--- config.mk ---
export PLATFORM = asap7
export DESIGN_NAME = dqs_rx_calib
export DESIGN_NICKNAME = d
export VERILOG_FILES = /design/src/rtl/dqs_rx_calib.sv
export SDC_FILE = /design/constraint.sdc
export NUM_CORES = 1
export LEC_CHECK = 0
export BUFFER_PORTS_ARGS = -buffer_cell BUFx4_ASAP7_75t_R
export CAP_MARGIN = 20
export CORE_ASPECT_RATIO = 0.6
export CORE_MARGIN = 1
export CORE_UTILIZATION = 40
export CORNER = TC
export CTS_CLUSTER_DIAMETER = 15
export CTS_CLUSTER_SIZE = 30
export DETAILED_ROUTE_END_ITERATION = 8
export PLACE_DENSITY = 0.56
export SKIP_LAST_GASP = 1
export SLEW_MARGIN = 20
export SYNTH_ARGS = -nofsm -noshare
export SYNTH_HDL_FRONTEND = slang
export SYNTH_SLANG_ARGS = --single-unit
--- constraint.sdc ---
# times in ps, capacitances in fF
create_clock -name clk -period 422 [get_ports clk]
set_input_delay 42.2 -clock clk [delete_from_list [all_inputs] [get_ports clk]]
set_output_delay 42.2 -clock clk [all_outputs]
set_load 5 [all_outputs]
--- src/rtl/dqs_rx_calib.sv ---
// -----------------------------------------------------------------------------
// dqs_rx_calib
//
// Receive-side DQS calibration engine. Sweeps the IDELAY tap of one DQS/DQ
// lane from 0 to 31. At each tap it waits for the delay line to settle, then
// checks NSAMP consecutive 4-bit deserialized words against PATTERN. The
// longest contiguous run of passing taps is tracked, and at the end of the
// sweep the centre of that run is programmed into the delay line. If the best
// run is shorter than MIN_WIN, or the sweep was aborted because dly_ready
// fell, the previous centre is re-programmed and fail is raised.
//
// Parameters
//   PATTERN  expected sample word while DQS toggles (D1 = bit 0)
//   SETTLE   cycles waited after each tap load before sampling (>= 1)
//   NSAMP    consecutive words that must all match for a tap to pass (1..255)
//   MIN_WIN  minimum passing window length in taps for success (1..32)
//
// Ports
//   clk          lane clock (clk_div domain of the SERDES)
//   rst_n        asynchronous active-low reset
//   start        one-cycle sweep request, ignored while busy
//   dly_ready    IDELAYCTRL ready
//   dqs_samples  deserialized DQS sample word, valid every clk
//   dly_data     tap value presented to idelay_pipe
//   dly_ld       one-cycle load strobe for dly_data
//   dly_set      one-cycle set strobe, the cycle after dly_ld
//   busy         sweep in progress
//   done         one-cycle pulse at sweep end
//   fail         sticky result flag, valid from done until next start
//   center       selected tap; last good value held on fail
//   win_len      length of the best window (0..32)
//   pass_map     (DQS_CAL_HIST_EN only) per-tap pass result of the last sweep
//
// Optional feature macro: DQS_CAL_HIST_EN adds the pass_map output.
// -----------------------------------------------------------------------------
module dqs_rx_calib #(
   parameter logic [3:0] PATTERN = 4'b0101,
   parameter int         SETTLE  = 8,
   parameter int         NSAMP   = 16,
   parameter int         MIN_WIN = 4
) (
   input  logic        clk,
   input  logic        rst_n,
   input  logic        start,
   input  logic        dly_ready,
   input  logic [3:0]  dqs_samples,
   output logic [4:0]  dly_data,
   output logic        dly_ld,
   output logic        dly_set,
   output logic        busy,
   output logic        done,
   output logic        fail,
   output logic [4:0]  center,
   output logic [5:0]  win_len
`ifdef DQS_CAL_HIST_EN
   ,
   output logic [31:0] pass_map
`endif
);

   localparam int CNT_W = 16;
   localparam logic [CNT_W-1:0] SETTLE_LAST = CNT_W'(SETTLE - 1);
   localparam logic [CNT_W-1:0] NSAMP_LAST  = CNT_W'(NSAMP - 1);
   localparam logic [5:0]       MIN_WIN_L   = 6'(MIN_WIN);
   localparam logic [4:0]       LAST_TAP    = 5'd31;

   typedef enum logic [3:0] {
      S_IDLE,
      S_WAIT_RDY,
      S_LOAD,
      S_SET,
      S_SETTLE,
      S_SAMPLE,
      S_EVAL,
      S_FINISH,
      S_FIN_LD,
      S_FIN_SET,
      S_DONE
   } state_t;

   state_t            state_q;
   state_t            state_d;

   logic [4:0]        tap_q;
   logic [CNT_W-1:0]  cnt_q;
   logic              pass_acc_q;
   logic [5:0]        cur_len_q;
   logic [4:0]        cur_start_q;
   logic [5:0]        best_len_q;
   logic [4:0]        best_start_q;
   logic              abort_q;
   logic [4:0]        dly_data_q;

   logic [5:0]        cur_len_n;
   logic [4:0]        cur_start_n;
   logic              sweep_active;

   // Window centre; best_start + len/2 never exceeds 31 because the window
   // itself lies inside taps 0..31, so the 6-bit sum fits in 5 bits.
   function automatic logic [4:0] win_center(input logic [4:0] w_start,
                                             input logic [5:0] w_len);
      logic [5:0] sum;
      sum = {1'b0, w_start} + (w_len >> 1);
      return sum[4:0];
   endfunction

   // States in which the delay line is being swept; losing dly_ready here
   // invalidates the measurement.
   assign sweep_active = (state_q == S_LOAD)   || (state_q == S_SET)    ||
                         (state_q == S_SETTLE) || (state_q == S_SAMPLE) ||
                         (state_q == S_EVAL);

   // ---------------------------------------------------------------- state reg
   always_ff @(posedge clk or negedge rst_n) begin
      if (!rst_n) begin
         state_q <= S_IDLE;
      end else begin
         state_q <= state_d;
      end
   end

   // ---------------------------------------------------------------- next state
   always_comb begin
      state_d = state_q;
      case (state_q)
         S_IDLE:     if (start) state_d = S_WAIT_RDY;
         S_WAIT_RDY: if (dly_ready) state_d = S_LOAD;
         S_LOAD:     state_d = S_SET;
         S_SET:      state_d = S_SETTLE;
         S_SETTLE:   if (cnt_q == SETTLE_LAST) state_d = S_SAMPLE;
         S_SAMPLE:   if (cnt_q == NSAMP_LAST) state_d = S_EVAL;
         S_EVAL:     state_d = (tap_q == LAST_TAP) ? S_FINISH : S_LOAD;
         S_FINISH:   state_d = S_FIN_LD;
         S_FIN_LD:   state_d = S_FIN_SET;
         S_FIN_SET:  state_d = S_DONE;
         S_DONE:     state_d = S_IDLE;
         default:    state_d = S_IDLE;
      endcase
      if (sweep_active && !dly_ready) begin
         state_d = S_FINISH;
      end
   end

   // ---------------------------------------------------------------- outputs
   always_comb begin
      dly_ld   = (state_q == S_LOAD) || (state_q == S_FIN_LD);
      dly_set  = (state_q == S_SET)  || (state_q == S_FIN_SET);
      done     = (state_q == S_DONE);
      busy     = (state_q != S_IDLE) && (state_q != S_DONE);
      dly_data = dly_data_q;
      if (state_q == S_LOAD) begin
         dly_data = tap_q;
      end else if (state_q == S_FIN_LD) begin
         // center was already resolved in FINISH (new or held value)
         dly_data = center;
      end
   end

   // Run tracker update for the tap being evaluated.
   always_comb begin
      cur_len_n   = cur_len_q;
      cur_start_n = cur_start_q;
      if (pass_acc_q) begin
         cur_len_n = cur_len_q + 6'd1;
         if (cur_len_q == 6'd0) begin
            cur_start_n = tap_q;
         end
      end else begin
         cur_len_n = 6'd0;
      end
   end

   // ---------------------------------------------------------------- datapath
   always_ff @(posedge clk or negedge rst_n) begin
      if (!rst_n) begin
         tap_q        <= '0;
         cnt_q        <= '0;
         pass_acc_q   <= 1'b0;
         cur_len_q    <= '0;
         cur_start_q  <= '0;
         best_len_q   <= '0;
         best_start_q <= '0;
         abort_q      <= 1'b0;
         dly_data_q   <= '0;
         fail         <= 1'b0;
         center       <= '0;
         win_len      <= '0;
`ifdef DQS_CAL_HIST_EN
         pass_map     <= '0;
`endif
      end else begin
         case (state_q)
            S_IDLE: begin
               if (start) begin
                  fail       <= 1'b0;
                  best_len_q <= '0;
                  cur_len_q  <= '0;
                  tap_q      <= '0;
                  abort_q    <= 1'b0;
`ifdef DQS_CAL_HIST_EN
                  pass_map   <= '0;
`endif
               end
            end
            S_LOAD: begin
               dly_data_q <= tap_q;
               cnt_q      <= '0;
            end
            S_SETTLE: begin
               // Counter wraps to 0 so SAMPLE starts counting from zero.
               cnt_q      <= (cnt_q == SETTLE_LAST) ? '0 : cnt_q + 1'b1;
               pass_acc_q <= 1'b1;
            end
            S_SAMPLE: begin
               cnt_q      <= (cnt_q == NSAMP_LAST) ? '0 : cnt_q + 1'b1;
               pass_acc_q <= pass_acc_q & (dqs_samples == PATTERN);
            end
            S_EVAL: begin
               cur_len_q   <= cur_len_n;
               cur_start_q <= cur_start_n;
               // Strict compare keeps the earliest window on ties.
               if (cur_len_n > best_len_q) begin
                  best_len_q   <= cur_len_n;
                  best_start_q <= cur_start_n;
               end
`ifdef DQS_CAL_HIST_EN
               pass_map[tap_q] <= pass_acc_q;
`endif
               // No wrap: a run reaching tap 31 ends here with the sweep.
               if (tap_q != LAST_TAP) begin
                  tap_q <= tap_q + 5'd1;
               end
            end
            S_FINISH: begin
               win_len <= best_len_q;
               if (!abort_q && (best_len_q >= MIN_WIN_L)) begin
                  center <= win_center(best_start_q, best_len_q);
                  fail   <= 1'b0;
               end else begin
                  fail   <= 1'b1;
               end
            end
            S_FIN_LD: begin
               dly_data_q <= center;
            end
            default: ;
         endcase
         if (sweep_active && !dly_ready) begin
            abort_q <= 1'b1;
         end
      end
   end

endmodule

==> metrics.txt, run 1 <==
outcome complete, but fails checks; failing checks hold timing; placed wire-length estimate 808 µm; Initial Util 41.3%; area of the multi-input gates approximately 27 µm²; Crit Path Category flip-flop to output port; per-cell routed wire length 2.03 µm; gpl congestion 0.559; Int Power 529 µW; final WL 1.10 mm; Seq/Total Area, Yosys 44.8%; drt via density approximately 7.0; register bit count reported by yosys 66; worst path required time 380 ps; Flop pwr share 33.9%; first-pass GRT wire length 1.72 mm; max cap viols 0; CP startpoint state_q[3]$_DFFE_PN0P_; crit start category flip-flop; max-slew violation count 0; setup tns final 0 ps; power per cell area between 10000 and 15000 nW/µm²; unrepaired setup endpoints after global routing false; CTS resizes 0; Clock Power Share between 10% and 20%; Post-synth ARST share 100%; Cell variety after synth 38; io pins 29; Lkg Pwr 0.0455 µW; largest net degree at the start of global routing 67; clk slew on worst S/H paths approximately 22 ps; Worst-Skew Late Latency roughly 63 ps; RR Endpoint cnt_q[15]$_DFFE_PN0P_; Hold WC Path Type primary input to asynchronous set/reset pin; CTS root buf BUFx4; Setup Viol. Count Final 0; fillers 720; Post-CTS Setup Inserts 0; Core ar. 135 µm²; Final Hold Fails 1; H-tree Lvls 3; final clock skew around 4.3 ps; crit-path max FO 11; vias in the first global route 3195; Die Y between 10 and 15 µm; Core Util, Final 47.0%; Peak supply drop 0.00363 V; Post-synth top flop DFFASRHQNx1; row cnt 33; cell count after synthesis 389; Layout area overhead 13.9%; drc violations 0; Worst-Margin Slew 193 ps; Die X 17.2 µm; Logic pwr share 51.6%; crit path DAT 361 ps; Ys Warns 1; CTS Buf Count 9; reg-to-reg slack, setup ~58 ps; min Tclk post-route 403 ps; Initial DRT Pass Iterations 3; fraction of layout cells with a size suffix above 1 26.6%; cells on worst reg2reg path 6; clock tree buffer depth 2; die area 192 µm²; antenna-violating nets left 0; average cell area after synthesis 0.143 µm²; port bufs 28; Sequential Area 25.0 µm²; most frequent cells in the layout DFFASRHQNx1 (66), TIEHIx1 (66), INVx1 (50); hold-fix buffer count after cts 0; ant diodes 0; switching power 401 µW; synthesized cell area 55.8 µm²; Via Count 3787; Slew headroom 39.7%; Layout Nets 485; Hold WS -3.79 ps; total congestion overflow 0; clock sinks 66; CTS tree done; reg2reg start cnt_q[0]$_DFFE_PN0P_; Switching Share 43.1%; GRT Util Overall slightly above 7%; Worst Setup End Kind output port; drt initial violations 132; final cycle utilization of the critical path a little over nine tenths; Fmax achieved 2480 MHz
-- through the flow --
step	total power [µW]	setup WS, ps	instance area, µm²	instances
2_1_floorplan	720	84.2	58.6	454
3_3_place_gp	798	69.3	61.8	529
3_5_place_dp	800	65.0	61.8	529
4_1_cts	934	16.8	63.6	544
5_1_grt	967	3.86	63.6	544
6_report	930	19.0	63.6	544
-- worst max-delay path by stage --
stage	endpoint	slack (ps)	depth (start not counted)
after floorplan	cnt_q[15]$_DFFE_PN0P_	84	7
after global placement	cnt_q[15]$_DFFE_PN0P_	69	6
after detailed placement	cnt_q[15]$_DFFE_PN0P_	65	6
after CTS	dly_data[1]	17	5
after global routing	dly_data[0]	4	5
final	dly_data[0]	19	5
-- worst max-delay path: stages (launching register included) --
cell	delay, ps
DFFASRHQNx1	88
BUFx3	42
XOR2x2	40
AND3x1	69
OAI21x1	20
BUFx4	35
-- routing by layer --
metal  GRT usage, %  vias up  wire, µm
M7                0        -         0
M6                0        0         0
M5             1.52        0        17
M4             2.75       22        88
M3             11.0      176       442
M2             20.1     2182       556
M1                -     1407         -
-- cell usage after synthesis (9+ instances only) --
| cell type | n | area (µm²) |
|---|---|---|
| AO21x1 | 17 | 1.49 |
| INVx1 | 50 | 2.19 |
| OAI21x1 | 23 | 2.68 |
| BUFx2 | 20 | 1.46 |
| AND3x1 | 16 | 1.40 |
| NOR2x1 | 16 | 1.40 |
| AND2x2 | 14 | 1.22 |
| OR3x1 | 19 | 1.66 |
| DFFASRHQNx1 | 66 | 25.0 |
| XOR2x2 | 13 | 2.08 |
| OR2x2 | 9 | 0.787 |
| NAND2x1 | 36 | 3.15 |
| OA21x2 | 24 | 2.45 |
-- power by group through the flow --
stage,registers [µW],logic (µW),clock network [µW]
floorplan,285,435,0
global placement,319,479,0
detailed placement,319,480,0
CTS,315,482,137
global route,320,504,142
finish,315,480,135
-- registers in the layout, summed over array words and instances, names as in the netlist, 4 cells and up --
register	count
center	5
cur_start_q	5
dly_data_q	5
win_len	6
state_q	4
cur_len_q	6
best_start_q	5
tap_q	5
best_len_q	6
cnt_q	16
-- area by class of cell --
cell class,count,share of cell area [%]
clock buffer,14,2.55
tap,66,3.03
inverter,50,3.44
multi-input combinational,248,41.8
clock inverter,1,0.138
tie,66,4.54
timing repair buffer,33,5.18
sequential,66,39.4
-- kinds of logic (layout without fill, tap and decap cells) --
group                    after synthesis  after routing  share of synthesized area, %
XOR/XNOR                              15             15                          4.31
adder cells (fa/ha/maj)                4              4                          1.33
buffers and inverters                 74             98                          7.53
AND/OR/NAND/NOR                      131            131                          21.7
AO/OA/AOI/OAI                         98             98                          20.2
flip-flops                            66             66                          44.8
other                                  1             66                        0.0784
Note: power is estimated with default switching activity, not from simulation.
==> run 2: changes to the inputs <==
clock period = 500 ps   (was 422 ps; I/O delays follow)
==> metrics.txt, run 2 (same netlist as run 1, synthesis figures left out) <==
outcome finished, final reports clean; CP max stage delay around 110 ps; drt initial violations 88; H-tree Lvls 3; Initial Util 41.3%; drc violations 0; vias in the first global route 3337; grt M4 use around 2.9%; Biggest register cnt_q; Final Worst Setup Slack between 90 and 100 ps; Initial DRT Pass Iterations 3; crit-path max FO 17; Worst-Margin Slew 193 ps; Lkg Pwr 0.0452 µW; max-slew violation count 0; gr busiest metal M2; CTS tree done; largest net degree at the start of global routing 67; CTS root buf BUFx4; min Tclk post-route 410 ps; row cnt 33; RR Endpoint cnt_q[15]$_DFFE_PN0P_; hold-fix buffer count after cts 0; Critical Path, Cell by Cell XOR2x2 > AND3x1 > OAI21x1 > BUFx4; Layout Nets between 400 and 500; drt via density approximately 7.0; crit-path leading delay family flip-flops; final clock skew between 4 and 5 ps; io pins 29; Core ar. 135 µm²; first-pass GRT wire length 1.72 mm; Worst Setup End Kind output port; Setup Viol. Count Final 0; setup tns final 0 ps; slowest CP cell DFFASRHQNx1; Post-Place Cells 526; placed wire-length estimate 774 µm; final WL 1.09 mm; setup slack at placement 115 ps; GR Layer Usage M2 19.2%; GRT Util Overall 7.04%; port bufs 28; final cycle utilization of the critical path 82.0%; gpl congestion ~0.54; crit path DAT roughly 360 ps; reg-to-reg slack, setup 105 ps; Hold WC Path Type primary input to asynchronous set/reset pin; fraction of layout cells with a size suffix above 1 26.3%; Worst-Skew Late Latency ~62 ps; Die Y 11.1 µm; reg2reg start state_q[2]$_DFFE_PN0P_; cells on worst reg2reg path 7; Largest register FFs 16; antenna-violating nets left 0; clock sinks 66; Layout area overhead 13.5%; Peak supply drop between 0.003 and 0.004 V; Buf+Inv Stages, Crit Path 1; Fmax achieved 2440 MHz; Via Count 3784; worst path required time 450 ps; per-cell routed wire length 2.00 µm; Non-Filler Instances 542; crit start category flip-flop; CTS resizes 0; Final Hold Fails 0; grt M3 use 11.4%; clock tree buffer depth 2; total power after layout 781 µW; Slew headroom between 30% and 40%; CTS Buf Count 9; Crit Path Category flip-flop to output port; Die X approximately 17 µm; most frequent cells in the layout DFFASRHQNx1 (66), TIEHIx1 (66), INVx1 (50); power per cell area roughly 12000 nW/µm²; total congestion overflow 0; die area 192 µm²; unrepaired setup endpoints after global routing false; Post-CTS Setup Inserts 0; max cap viols 0; ant diodes 0; clk slew on worst S/H paths 21 ps
==> run 2: area by class of cell <==
cell class | count | area [µm²]
Clock buffer | 15 | 1.69
Clock inverter | 1 | 0.0729
Fill cell | 722 | 71.9
Inverter | 50 | 2.19
Multi-Input combinational cell | 248 | 26.5
Sequential cell | 66 | 25.0
Tap cell | 66 | 1.92
Tie cell | 66 | 2.89
Timing Repair Buffer | 30 | 3.03
==> run 2: worst reg2reg max path, delay by kind of cell, from the launching register on <==
family,cells,stage delay [ps]
AO/OA/AOI/OAI,1,22
AND/OR/NAND/NOR,4,181
buffers and inverters,1,35
XOR/XNOR,1,37
flip-flops,1,103
==> run 2: power breakdown <==
part / switching (µW) / internal (µW)
Combinational: 210 / 183
Clock: 53.4 / 60.4
Sequential: 72.4 / 202
==> run 2: worst max path at each step <==
stage / slack [ps] / startpoint / cells after the start / to
2_1_floorplan: 162 / cnt_q[0]$_DFFE_PN0P_ / 7 / cnt_q[15]$_DFFE_PN0P_
3_3_place_gp: 120 / state_q[2]$_DFFE_PN0P_ / 7 / cnt_q[15]$_DFFE_PN0P_
3_5_place_dp: 115 / state_q[2]$_DFFE_PN0P_ / 7 / cnt_q[15]$_DFFE_PN0P_
4_1_cts: 90 / state_q[3]$_DFFE_PN0P_ / 4 / dly_data[0]
5_1_grt: 77 / state_q[3]$_DFFE_PN0P_ / 4 / dly_data[1]
6_report: 90 / state_q[1]$_DFFE_PN0P_ / 4 / dly_data[0]
==> run 2: routing by layer <==
layer  share of wire [%]  wire [µm]
M3                    42        451
M5                   1.4         15
M2                    49        529
M6                     0          0
M7                     0          0
M4                   8.2         89
==> run 2: through the flow <==
stage                     instance area [µm²]  util (%)  hold slack, ps
after global placement                   61.6      45.6            59.2
after CTS                                63.4      46.9            15.5
after global routing                     63.4      46.9            14.0
final                                    63.4      46.9            9.58
after floorplan                          58.6         -            28.8
after detailed placement                 61.6      45.6            59.6
